`config.mk`:
```
export PLATFORM = ihp-sg13g2
export DESIGN_NAME = hrd_move_ctrl_flat
export DESIGN_NICKNAME = d
export VERILOG_FILES = /design/src/rtl/hrd_pkg.sv /design/src/rtl/hrd_move_ctrl_if.sv /design/src/rtl/hrd_anim_timer.sv /design/src/rtl/hrd_move_ctrl.sv /design/src/flat_wrapper.sv
export SDC_FILE = /design/constraint.sdc
export NUM_CORES = 1
export LEC_CHECK = 0
export BUFFER_PORTS_ARGS = -buffer_cell sg13g2_buf_2
export CORE_ASPECT_RATIO = 0.9
export CORE_MARGIN = 20
export CORE_UTILIZATION = 50
export CTS_CLUSTER_SIZE = 4
export DETAILED_ROUTE_END_ITERATION = 8
export GPL_TIMING_DRIVEN = 0
export PLACE_DENSITY = 0.88
export RECOVER_POWER = 100
export SLEW_MARGIN = 20
export SYNTH_ARGS = -nofsm -noshare
export SYNTH_HDL_FRONTEND = slang
export SYNTH_HIERARCHICAL = 1
export SYNTH_SLANG_ARGS = --single-unit
```
`constraint.sdc`:
```
create_clock -name I_clk -period 1.1 [get_ports I_clk]
set_input_delay 0.275 -clock I_clk [delete_from_list [all_inputs] [get_ports I_clk]]
set_output_delay 0.275 -clock I_clk [all_outputs]
set_load 0.03 [all_outputs]
```
`src/rtl/hrd_pkg.sv`:
```
// Shared definitions for the Huarong Dao move controller: direction codes,
// controller states and the direction-code validity check.
package hrd_pkg;

    localparam logic [2:0] DIR_NONE  = 3'd0;
    localparam logic [2:0] DIR_UP    = 3'd1;
    localparam logic [2:0] DIR_DOWN  = 3'd2;
    localparam logic [2:0] DIR_LEFT  = 3'd3;
    localparam logic [2:0] DIR_RIGHT = 3'd4;

    typedef enum logic [2:0] {
        IDLE,
        CHECK,
        ANIM,
        COMMIT,
        WIN,
        OVER
    } state_e;

    // Codes 5..7 are never a move; they are dropped without any reject.
    function automatic logic is_move_dir(input logic [2:0] dir);
        case (dir)
            DIR_UP, DIR_DOWN, DIR_LEFT, DIR_RIGHT: return 1'b1;
            default:                               return 1'b0;
        endcase
    endfunction

endpackage

```
`src/rtl/hrd_move_ctrl_if.sv`:
```
// Signal bundle between the move controller (master) and its environment:
// direction driver, board legality checker and display (slave).
interface hrd_move_ctrl_if #(
    parameter int MOVE_W = 10
);
    logic [2:0]        I_dir_index;
    logic              I_restart;
    logic              I_chk_done;
    logic              I_chk_ok;
    logic              I_win;
    logic              O_chk_req;
    logic [2:0]        O_chk_dir;
    logic [2:0]        O_anim_dir;
    logic [7:0]        O_anim_off;
    logic              O_commit;
    logic              O_reject;
    logic              O_busy;
    logic [MOVE_W-1:0] O_move_cnt;
    logic              O_gameover;

    modport master (
        input  I_dir_index, I_restart, I_chk_done, I_chk_ok, I_win,
        output O_chk_req, O_chk_dir, O_anim_dir, O_anim_off, O_commit,
        output O_reject, O_busy, O_move_cnt, O_gameover
    );

    modport slave (
        output I_dir_index, I_restart, I_chk_done, I_chk_ok, I_win,
        input  O_chk_req, O_chk_dir, O_anim_dir, O_anim_off, O_commit,
        input  O_reject, O_busy, O_move_cnt, O_gameover
    );
endinterface

```
`src/rtl/hrd_anim_timer.sv`:
```
// Slide animation timer: divides the clock by STEP_DIV and counts offset
// steps 0..ANIM_STEPS; done flags the clock on which the last step lands.
module hrd_anim_timer #(
    parameter int ANIM_STEPS = 8,
    parameter int STEP_DIV   = 4
) (
    input  logic       clk,
    input  logic       rst_n,
    input  logic       start,
    input  logic       clear,
    output logic [7:0] off,
    output logic       done
);
    localparam int DIV_W = $clog2(STEP_DIV + 1);

    logic             running;
    logic [DIV_W-1:0] div;
    logic             last_div;
    logic             last_step;

    assign last_div  = (div == DIV_W'(STEP_DIV - 1));
    assign last_step = (off == 8'(ANIM_STEPS - 1));
    assign done      = running && last_div && last_step;

    // NOTE: state registers use non-blocking assignments so every flop samples
    // pre-edge values; blocking here would create order-dependent simulation.
    always_ff @(posedge clk or negedge rst_n) begin
        if (!rst_n) begin
            running <= 1'b0;
            div     <= '0;
            off     <= '0;
        end else if (clear) begin
            running <= 1'b0;
            div     <= '0;
            off     <= '0;
        end else if (start) begin
            running <= 1'b1;
            div     <= '0;
            off     <= '0;
        end else if (running) begin
            if (last_div) begin
                div <= '0;
                off <= off + 8'd1;
                if (last_step) running <= 1'b0;
            end else begin
                div <= div + 1'b1;
            end
        end
    end
endmodule

```
`src/rtl/hrd_move_ctrl.sv`:
```
// Huarong Dao move sequencer: check -> slide animation -> commit -> win sample.
// Define HRD_CMD_QUEUE_EN to buffer one command that arrives while busy.
module hrd_move_ctrl
    import hrd_pkg::*;
#(
    parameter int ANIM_STEPS  = 8,
    parameter int STEP_DIV    = 4,
    parameter int CHK_TIMEOUT = 16,
    parameter int MOVE_W      = 10
) (
    input  logic            I_clk,
    input  logic            I_rst_n,
    hrd_move_ctrl_if.master bus
);
    localparam int CNT_W = $clog2(CHK_TIMEOUT + 1);

    state_e            state, next_state;
    logic [2:0]        prev_dir;
    logic [2:0]        chk_dir;
    logic [2:0]        anim_dir;
    logic [MOVE_W-1:0] move_cnt;
    logic              gameover;
    logic [CNT_W-1:0]  chk_cnt;
    logic [7:0]        anim_off;
    logic              restart, chk_done, chk_ok, cmd, chk_timeout;
    logic              anim_start, anim_done, timer_clear;
    logic              chk_req, busy, commit, reject;
    logic              issue, busy_drop;
    logic [2:0]        issue_dir;

    assign restart     = bus.I_restart;
    assign chk_done    = bus.I_chk_done;
    assign chk_ok      = bus.I_chk_ok;
    assign cmd         = (prev_dir == DIR_NONE) && is_move_dir(bus.I_dir_index);
    assign chk_timeout = (state == CHECK) && (chk_cnt == CNT_W'(CHK_TIMEOUT - 1));
    assign anim_start  = (state == CHECK) && chk_done && chk_ok && !restart;
    assign timer_clear = restart || commit;

`ifdef HRD_CMD_QUEUE_EN
    logic       q_valid;
    logic [2:0] q_dir;

    // The buffered command is older than any fresh press, so it goes first.
    assign issue     = (state == IDLE) && (q_valid || cmd);
    assign issue_dir = q_valid ? q_dir : bus.I_dir_index;
    assign busy_drop = busy && cmd && q_valid;

    always_ff @(posedge I_clk or negedge I_rst_n) begin
        if (!I_rst_n) begin
            q_valid <= 1'b0;
            q_dir   <= DIR_NONE;
        end else if (restart || ((state == WIN) && bus.I_win)) begin
            q_valid <= 1'b0;
        end else if (busy && cmd && !q_valid) begin
            q_valid <= 1'b1;
            q_dir   <= bus.I_dir_index;
        end else if ((state == IDLE) && q_valid) begin
            q_valid <= cmd;
            q_dir   <= bus.I_dir_index;
        end
    end
`else
    assign issue     = (state == IDLE) && cmd;
    assign issue_dir = bus.I_dir_index;
    assign busy_drop = busy && cmd;
`endif

    always_ff @(posedge I_clk or negedge I_rst_n) begin
        if (!I_rst_n) state <= IDLE;
        else          state <= next_state;
    end

    // NOTE: a default assignment at the top of every combinational process
    // keeps each path fully specified, so no latch is inferred.
    always_comb begin
        next_state = state;
        if (restart) begin
            next_state = IDLE;
        end else begin
            unique case (state)
                IDLE:    if (issue) next_state = CHECK;
                CHECK: begin
                    if (chk_done)         next_state = chk_ok ? ANIM : IDLE;
                    else if (chk_timeout) next_state = IDLE;
                end
                ANIM:    if (anim_done) next_state = COMMIT;
                COMMIT:  next_state = WIN;
                WIN:     next_state = bus.I_win ? OVER : IDLE;
                OVER:    next_state = OVER;
                default: next_state = IDLE;
            endcase
        end
    end

    // Reject sources are ORed, so coincident causes give a single pulse.
    always_comb begin
        chk_req = (state == CHECK);
        busy    = (state != IDLE) && (state != OVER);
        commit  = (state == COMMIT);
        reject  = !restart &&
                  (((state == CHECK) && chk_done && !chk_ok) ||
                   (chk_timeout && !chk_done) ||
                   busy_drop);
    end

    always_ff @(posedge I_clk or negedge I_rst_n) begin
        if (!I_rst_n) begin
            prev_dir <= DIR_NONE;
            chk_cnt  <= '0;
            chk_dir  <= DIR_NONE;
            anim_dir <= DIR_NONE;
            move_cnt <= '0;
            gameover <= 1'b0;
        end else begin
            prev_dir <= bus.I_dir_index;
            chk_cnt  <= (state == CHECK) ? chk_cnt + 1'b1 : '0;
            if (restart) begin
                chk_dir  <= DIR_NONE;
                anim_dir <= DIR_NONE;
                move_cnt <= '0;
                gameover <= 1'b0;
            end else begin
                if (issue)      chk_dir  <= issue_dir;
                if (anim_start) anim_dir <= chk_dir;
                else if (commit) anim_dir <= DIR_NONE;
                if (commit && (move_cnt != '1)) move_cnt <= move_cnt + 1'b1;
                if ((state == WIN) && bus.I_win) gameover <= 1'b1;
            end
        end
    end

    hrd_anim_timer #(
        .ANIM_STEPS (ANIM_STEPS),
        .STEP_DIV   (STEP_DIV)
    ) u_anim_timer (
        .clk   (I_clk),
        .rst_n (I_rst_n),
        .start (anim_start),
        .clear (timer_clear),
        .off   (anim_off),
        .done  (anim_done)
    );

    assign bus.O_chk_req  = chk_req;
    assign bus.O_chk_dir  = chk_dir;
    assign bus.O_anim_dir = anim_dir;
    assign bus.O_anim_off = anim_off;
    assign bus.O_commit   = commit;
    assign bus.O_reject   = reject;
    assign bus.O_busy     = busy;
    assign bus.O_move_cnt = move_cnt;
    assign bus.O_gameover = gameover;
endmodule

```
`src/flat_wrapper.sv`:
```
// flat-port wrapper written by rule: the top's interface ports become plain ports
module hrd_move_ctrl_flat import hrd_pkg::*;
#(
    parameter int ANIM_STEPS  = 8,
    parameter int STEP_DIV    = 4,
    parameter int CHK_TIMEOUT = 16,
    parameter int MOVE_W      = 10
)
  (I_clk, I_rst_n, bus_I_dir_index, bus_I_restart, bus_I_chk_done, bus_I_chk_ok, bus_I_win, bus_O_chk_req, bus_O_chk_dir, bus_O_anim_dir, bus_O_anim_off, bus_O_commit, bus_O_reject, bus_O_busy, bus_O_move_cnt, bus_O_gameover);
  hrd_move_ctrl_if #(.MOVE_W(MOVE_W)) bus_i ();
  input  logic I_clk;
  input  logic I_rst_n;
  input wire logic [$bits(bus_i.I_dir_index)-1:0] bus_I_dir_index;
  input wire logic [$bits(bus_i.I_restart)-1:0] bus_I_restart;
  input wire logic [$bits(bus_i.I_chk_done)-1:0] bus_I_chk_done;
  input wire logic [$bits(bus_i.I_chk_ok)-1:0] bus_I_chk_ok;
  input wire logic [$bits(bus_i.I_win)-1:0] bus_I_win;
  output wire logic [$bits(bus_i.O_chk_req)-1:0] bus_O_chk_req;
  output wire logic [$bits(bus_i.O_chk_dir)-1:0] bus_O_chk_dir;
  output wire logic [$bits(bus_i.O_anim_dir)-1:0] bus_O_anim_dir;
  output wire logic [$bits(bus_i.O_anim_off)-1:0] bus_O_anim_off;
  output wire logic [$bits(bus_i.O_commit)-1:0] bus_O_commit;
  output wire logic [$bits(bus_i.O_reject)-1:0] bus_O_reject;
  output wire logic [$bits(bus_i.O_busy)-1:0] bus_O_busy;
  output wire logic [$bits(bus_i.O_move_cnt)-1:0] bus_O_move_cnt;
  output wire logic [$bits(bus_i.O_gameover)-1:0] bus_O_gameover;
  assign bus_i.I_dir_index = bus_I_dir_index;
  assign bus_i.I_restart = bus_I_restart;
  assign bus_i.I_chk_done = bus_I_chk_done;
  assign bus_i.I_chk_ok = bus_I_chk_ok;
  assign bus_i.I_win = bus_I_win;
  assign bus_O_chk_req = bus_i.O_chk_req;
  assign bus_O_chk_dir = bus_i.O_chk_dir;
  assign bus_O_anim_dir = bus_i.O_anim_dir;
  assign bus_O_anim_off = bus_i.O_anim_off;
  assign bus_O_commit = bus_i.O_commit;
  assign bus_O_reject = bus_i.O_reject;
  assign bus_O_busy = bus_i.O_busy;
  assign bus_O_move_cnt = bus_i.O_move_cnt;
  assign bus_O_gameover = bus_i.O_gameover;
  hrd_move_ctrl #(.ANIM_STEPS(ANIM_STEPS), .STEP_DIV(STEP_DIV), .CHK_TIMEOUT(CHK_TIMEOUT), .MOVE_W(MOVE_W)) u_core (.I_clk(I_clk), .I_rst_n(I_rst_n), .bus(bus_i));
endmodule
```
==> impl_metrics.env, run 1 <==
export IMPL_antenna_left=0
export IMPL_clock_sinks=40
export IMPL_grt_max_degree=9
export IMPL_grt_first_pass_wirelength_mm=12.0
export IMPL_ir_worst_vdd_mv=8.56
export IMPL_worstMarginPinSlew_ps=290
export IMPL_num_io_pins=38
export IMPL_crit_arrival_ps=1110
export IMPL_finalSetupViolCount=22
export IMPL_power_density_mw_per_mm2=564
export IMPL_syn_to_final_growth_pct=41.1
export IMPL_dpl_cell_area_mm2=0.00402
export IMPL_clock_latency_ps=230
export IMPL_nets=313
export IMPL_finalWorstSetupSlack_ps=-285
export IMPL_grt_pass1_vias=1875
export IMPL_regToRegEndpoint="u_core/u_anim_timer/off[7]"
export IMPL_n_fill_cell=253
export IMPL_crit_family="simple AND/OR/NAND/NOR gates"
export IMPL_die_x_um=129
export IMPL_drive_gt1_share_pct=35.9
export IMPL_r2r_cells=9
export IMPL_fin_area_mm2=0.00507
export IMPL_cp_slowest_stage_delay_ps=210
export IMPL_power_leakage_nw=149
export IMPL_core_area_mm2=0.00671
export IMPL_failed_checks="negative setup slack"
export IMPL_rsz0062_at_grt="yes"
export IMPL_port_buffers=36
export IMPL_die_area_mm2=0.0156
export IMPL_num_rows=20
export IMPL_holdPathStages=1
export IMPL_gp_congestion=0.514
export IMPL_synth_warnings=5
export IMPL_r2r_start="u_core/state[0]"
export IMPL_status="finished with violations"
export IMPL_cts_buffers=9
export IMPL_worstSetupEndpointType="primary output"
export IMPL_crit_type="flip-flop to primary output"
export IMPL_fin_skew_ps=6.82
export IMPL_wire_per_inst_um=27.6
export IMPL_p_sw_share_pct=15.5
export IMPL_synthCells=203
export IMPL_critPathLaunchType="flip-flop"
export IMPL_r2r_setup_slack_ps=-150
export IMPL_hold_viol=0
export IMPL_mostFrequentLayoutCells="buf_1, buf_2, dfrbpq_1"
export IMPL_cts_tree="built"
export IMPL_nWellTaps=0
export IMPL_synth_fp_nets=212
export IMPL_clock_power_share_pct=25.4
export IMPL_cp_max_fo=4
export IMPL_dp_hpwl_mm=5.14
export IMPL_vias_per_cell=6.13
export IMPL_yosysUniqueCellTypes=27
export IMPL_initial_core_util_pct=53.5
export IMPL_clkTransAtPathRegs_ps=40
export IMPL_diodes=0
export IMPL_path_cells="nor2b_2, or3_2, nand4_1, a21oi_2, buf_8"
export IMPL_seqPwrFrac_pct=69.3
export IMPL_fin_tns_setup_ps=-2520
export IMPL_slew_headroom_pct=88.4
export IMPL_gr_usage_all_layers_pct=7.11
export IMPL_switchingPower_mw=0.443
export IMPL_p_comb_share_pct=5.4
export IMPL_drt_iter0_drc=123
export IMPL_drc=0
export IMPL_worst_ep_required_time_ps=820
export IMPL_cts_htree_levels=3
export IMPL_holdPathEnd="u_core/prev_dir[0]"
export IMPL_vias=1895
export IMPL_internal_power_mw=2.41
export IMPL_hp_start="bus_I_dir_index[0]"
export IMPL_syn_area_per_cell_um2=17.7
export IMPL_clk_path_buf_depth=2
export IMPL_final_common_cell="buf_1"
export IMPL_cp_num_buf_inv=1
export IMPL_fmax_ghz=0.722
export IMPL_overflow=0
export IMPL_crit_slowest_cell="dfrbpq_2"
export IMPL_final_core_util_pct=75.5
export IMPL_synth_ff_type="dfrbpq_1"
export IMPL_root_buffer="buf_4"
export IMPL_cap_violations=0
export IMPL_worstHoldPathType="input port to flip-flop"
export IMPL_dr_pass1_iters=4
export IMPL_seq_area_frac_synth_pct=54.6
export IMPL_antenna_found_initial=0
export IMPL_synth_seq_cells=40
export IMPL_syn_area_mm2=0.00359
export IMPL_die_h_um=120
export IMPL_drt_total_wl_mm=8.54
export IMPL_fin_crit_sh_pct=126
export IMPL_post_route_min_period_ps=1380
export IMPL_drv_fanout=0
export IMPL_slew_violations=0
-- cells by family after synthesis --
logic type	Yosys count	synth area share, %
and+or+nand+nor	94	24.1
DFF	40	54.6
xor gates and xnor gates	22	8.89
buffers and inverters	21	4.04
AOI/OAI and AO/OA	20	5.36
muxes	6	3.03
-- metrics by stage --
step / std cells / total power, mW / setup WS, ps / hold WS (ps)
floorplan: 203 / 2.05 / 2.57 / 251
global placement: 239 / 2.09 / -134 / 265
detailed placement: 251 / 2.10 / -387 / 267
CTS: 301 / 2.84 / -191 / 143
global route: 309 / 2.93 / -365 / 126
finish: 309 / 2.86 / -285 / 157
-- Yosys cell counts, types with 3 or more instances --
library cell,count,area (um2)
a21oi_1,6,54.4
xor2_1,7,102
mux2_1,6,109
nand4_1,8,87.1
inv_1,14,76.2
buf_1,3,21.8
nor2b_1,3,27.2
o21ai_1,12,109
nor4_1,3,32.7
nand2_1,9,65.3
nor3_1,12,109
dfrbpq_1,40,1960
and4_1,3,43.5
nand3_1,8,72.6
and2_1,13,118
nor2_1,26,189
xnor2_1,15,218
-- state kept, by name, indices dropped and copies added, names as in the netlist --
signal / cells
u_core/bus.O_anim_dir: 3
u_core/bus.O_chk_dir: 3
u_core/bus.O_gameover: 1
u_core/bus.O_move_cnt: 10
u_core/chk_cnt: 5
u_core/prev_dir: 3
u_core/state: 3
u_core/u_anim_timer/div: 3
u_core/u_anim_timer/off: 8
u_core/u_anim_timer/running: 1
-- worst register-to-register path, stage by stage, from the launching register on --
cell and delay, ps:
dfrbpq_2 210, nor2b_2 150, buf_1 110, and4_1 160, buf_8 90, and2_1 90
or2_1 120, buf_8 100, buf_16 70, nor2_2 30
-- routing by layer --
metal | share of wire, % | vias to the layer above | track usage, % | wire length [um]
Metal4 | 4.8 | 5 | 0.364 | 412
Metal1 | - | 931 | - | -
Metal5 | 0.12 | - | 0 | 10
Metal3 | 41 | 68 | 11.0 | 3480
Metal2 | 54 | 891 | 17.9 | 4630
-- power by group through the flow --
stage / Sequential, mW / Combinational [mW] / Clock (mW)
floorplan: 2.01 / 0.0420 / 0
global placement: 2.00 / 0.0886 / 0
detailed placement: 2.00 / 0.0979 / 0
CTS: 1.98 / 0.130 / 0.729
global route: 1.98 / 0.163 / 0.794
finish: 1.98 / 0.154 / 0.725
-- worst max-delay path by stage --
stage / from / endpoint / slack (ps) / cells past startpoint
floorplan: u_core/state[0] / bus_O_reject / 3 / 4
global placement: bus_I_dir_index[1] / u_core/bus.O_chk_dir[1] / -130 / 5
detailed placement: u_core/state[1] / u_core/u_anim_timer/off[0] / -390 / 10
CTS: u_core/state[0] / bus_O_reject / -190 / 5
global route: u_core/state[0] / bus_O_reject / -360 / 5
finish: u_core/state[0] / bus_O_reject / -280 / 5
-- area by class of cell --
cell class | instances | area [um2] | share of cell area, %
inverter | 14 | 98.0 | 1.93
multi-input combinational | 142 | 1630 | 32.3
clock buffer | 16 | 181 | 3.58
sequential | 40 | 1980 | 39.1
buffer | 6 | 85.3 | 1.68
timing repair buffer | 91 | 1090 | 21.4
-- repair_timing --
item,4_1_cts,5_1_grt
setup buffers,35,15
hold buffers,0,0
setup endpoints to repair,32,33
pin swaps,25,17
gates resized for setup,53,36
Power figures use the tool's default switching activity.
==> run 2, diff against run 1 <==
--- a/config.mk
+++ b/config.mk
@@ -6,13 +6,14 @@
 export NUM_CORES = 1
 export LEC_CHECK = 0
 export BUFFER_PORTS_ARGS = -buffer_cell sg13g2_buf_2
+export CAP_MARGIN = 20
 export CORE_ASPECT_RATIO = 0.9
 export CORE_MARGIN = 20
-export CORE_UTILIZATION = 50
+export CORE_UTILIZATION = 38
 export CTS_CLUSTER_SIZE = 4
 export DETAILED_ROUTE_END_ITERATION = 8
 export GPL_TIMING_DRIVEN = 0
-export PLACE_DENSITY = 0.88
+export PLACE_DENSITY = 0.72
 export RECOVER_POWER = 100
 export SLEW_MARGIN = 20
 export SYNTH_ARGS = -nofsm -noshare
==> impl_metrics.env, run 2 (same netlist as run 1, synthesis figures left out) <==
export IMPL_power_leakage_nw=287
export IMPL_p_sw_share_pct=15.0
export IMPL_postCtsHoldBufs=0
export IMPL_num_rows=23
export IMPL_largest_register_ffs=10
export IMPL_fmax_ghz=0.765
export IMPL_overflow=0
export IMPL_final_common_cell="buf_1"
export IMPL_crit_type="flip-flop to primary output"
export IMPL_fin_skew_ps=5.05
export IMPL_drive_gt1_share_pct=17.9
export IMPL_dr_pass1_iters=4
export IMPL_nWellTaps=0
export IMPL_drt_iter0_drc=73
export IMPL_antenna_found_initial=0
export IMPL_grt_pass1_vias=1745
export IMPL_cp_max_fo=4
export IMPL_gr_usage_all_layers_pct=5.34
export IMPL_r2r_setup_slack_ps=-80
export IMPL_slew_violations=0
export IMPL_final_core_util_pct=52.3
export IMPL_path_cells="nor2b_2, buf_1, nand2_1, inv_2, o21ai_1, a21oi_2, buf_8"
export IMPL_fin_area_mm2=0.00465
export IMPL_critPathLaunchType="flip-flop"
export IMPL_dp_hpwl_mm=4.95
export IMPL_die_h_um=132
export IMPL_worst_ep_required_time_ps=820
export IMPL_grt_max_degree=9
export IMPL_total_power_mw=2.81
export IMPL_worstHoldPathType="input port to flip-flop"
export IMPL_mostFrequentLayoutCells="buf_1, dfrbpq_1, nor2_1"
export IMPL_core_area_mm2=0.00889
export IMPL_switchingPower_mw=0.423
export IMPL_internal_power_mw=2.39
export IMPL_status="finished with violations"
export IMPL_vias=1752
export IMPL_cts_htree_levels=3
export IMPL_cts_tree="built"
export IMPL_wire_per_inst_um=24.3
export IMPL_finalWorstSetupSlack_ps=-207
export IMPL_vias_per_cell=5.80
export IMPL_die_x_um=142
export IMPL_worstMarginPinSlew_ps=239
export IMPL_drv_fanout=0
export IMPL_cp_num_buf_inv=3
export IMPL_ir_worst_vdd_mv=3.24
export IMPL_clock_power_share_pct=25.5
export IMPL_num_io_pins=38
export IMPL_diodes=0
export IMPL_clkTransAtPathRegs_ps=50
export IMPL_seqPwrFrac_pct=70.3
export IMPL_finalSetupViolCount=25
export IMPL_antenna_left=0
export IMPL_cp_slowest_stage_delay_ps=200
export IMPL_worstSetupEndpointType="primary output"
export IMPL_clk_path_buf_depth=2
export IMPL_fin_crit_sh_pct=119
export IMPL_failed_checks="negative setup slack"
export IMPL_crit_family="buffers and inverters"
export IMPL_dpl_cell_area_mm2=0.00402
export IMPL_syn_to_final_growth_pct=29.4
export IMPL_n_fill_cell=519
export IMPL_hold_viol=0
export IMPL_rsz0062_at_grt="yes"
export IMPL_root_buffer="buf_4"
export IMPL_clock_sinks=40
export IMPL_drt_total_wl_mm=7.34
export IMPL_nets=306
export IMPL_power_density_mw_per_mm2=606
export IMPL_die_area_mm2=0.0188
export IMPL_fin_hold_ws_ps=154
export IMPL_grt_first_pass_wirelength_mm=11.1
export IMPL_post_route_min_period_ps=1310
export IMPL_cap_violations=0
export IMPL_drc=0
export IMPL_port_buffers=36
export IMPL_clock_latency_ps=230
export IMPL_slew_headroom_pct=90.5
export IMPL_crit_arrival_ps=1030
export IMPL_gp_congestion=0.494
export IMPL_p_comb_share_pct=4.2
export IMPL_cts_buffers=9
export IMPL_crit_slowest_cell="dfrbpq_2"
export IMPL_initial_core_util_pct=40.4
-- run 2: changes by cell type in the layout (fill, tap and decap cells not counted), moves of 2 or more --
cell and delta:
buf_2 -29, nor4_1 +3, nor2_2 -10, buf_16 -4, nor3_1 +2, buf_1 +30, nor3_2 -2, nor2_1 +10
nand2_1 +2, dfrbpq_1 +3, dfrbpq_2 -3, nand2_2 -2, nor4_2 -3, buf_8 -4
-- run 2: worst paths after layout --
path / to / startpoint / cells after the start
max: bus_O_reject / u_core/state[0] / 7
min: u_core/prev_dir[0] / bus_I_dir_index[0] / 1
max reg2reg: u_core/bus.O_anim_dir[0] / u_core/state[0] / 7
min reg2reg: u_core/chk_cnt[0] / u_core/chk_cnt[0] / 1
max in group asynchronous: u_core/bus.O_move_cnt[4] / I_rst_n / 3
min in group asynchronous: u_core/bus.O_move_cnt[3] / I_rst_n / 1
-- run 2: metal layers --
layer   track usage [%]  up-vias  share of wire [%]  routed length [um]
Metal1                -      919                  -                   -
Metal2             13.7      800                 55                4030
Metal3             8.21       33                 42                3110
Metal4                0        0                2.6                 191
Metal5                0        -                  0                   0
-- run 2: stage by stage --
stage	cells	worst slack, ps	TNS (ps)
floorplan	203	2.57	0
global placement	239	-140	-2290
detailed placement	251	-380	-6000
CTS	290	-214	-500
global route	302	-294	-3400
finish	302	-207	-1680
-- run 2: cell type report --
cell class / count / area, um2 / area share (%)
Sequential cell: 40 / 1980 / 42.5
Inverter: 14 / 96.2 / 2.07
Buffer: 5 / 52.6 / 1.13
Clock buffer: 16 / 181 / 3.90
Multi-Input combinational cell: 142 / 1540 / 33.2
Timing Repair Buffer: 85 / 797 / 17.1
-- run 2: power by group through the flow --
stage / combinational [mW] / sequential [mW] / clock [mW]
floorplan: 0.0420 / 2.01 / 0
CTS: 0.118 / 1.98 / 0.732
detailed placement: 0.0975 / 2.00 / 0
global placement: 0.0895 / 2.00 / 0
finish: 0.119 / 1.98 / 0.717
global route: 0.129 / 1.98 / 0.799
-- run 2: what timing repair did --
action | 4_1_cts | 5_1_grt
resized for setup | 35 | 12
pin swaps | 12 | 12
endpoints found under the setup margin | 32 | 32
setup buffers | 25 | 12
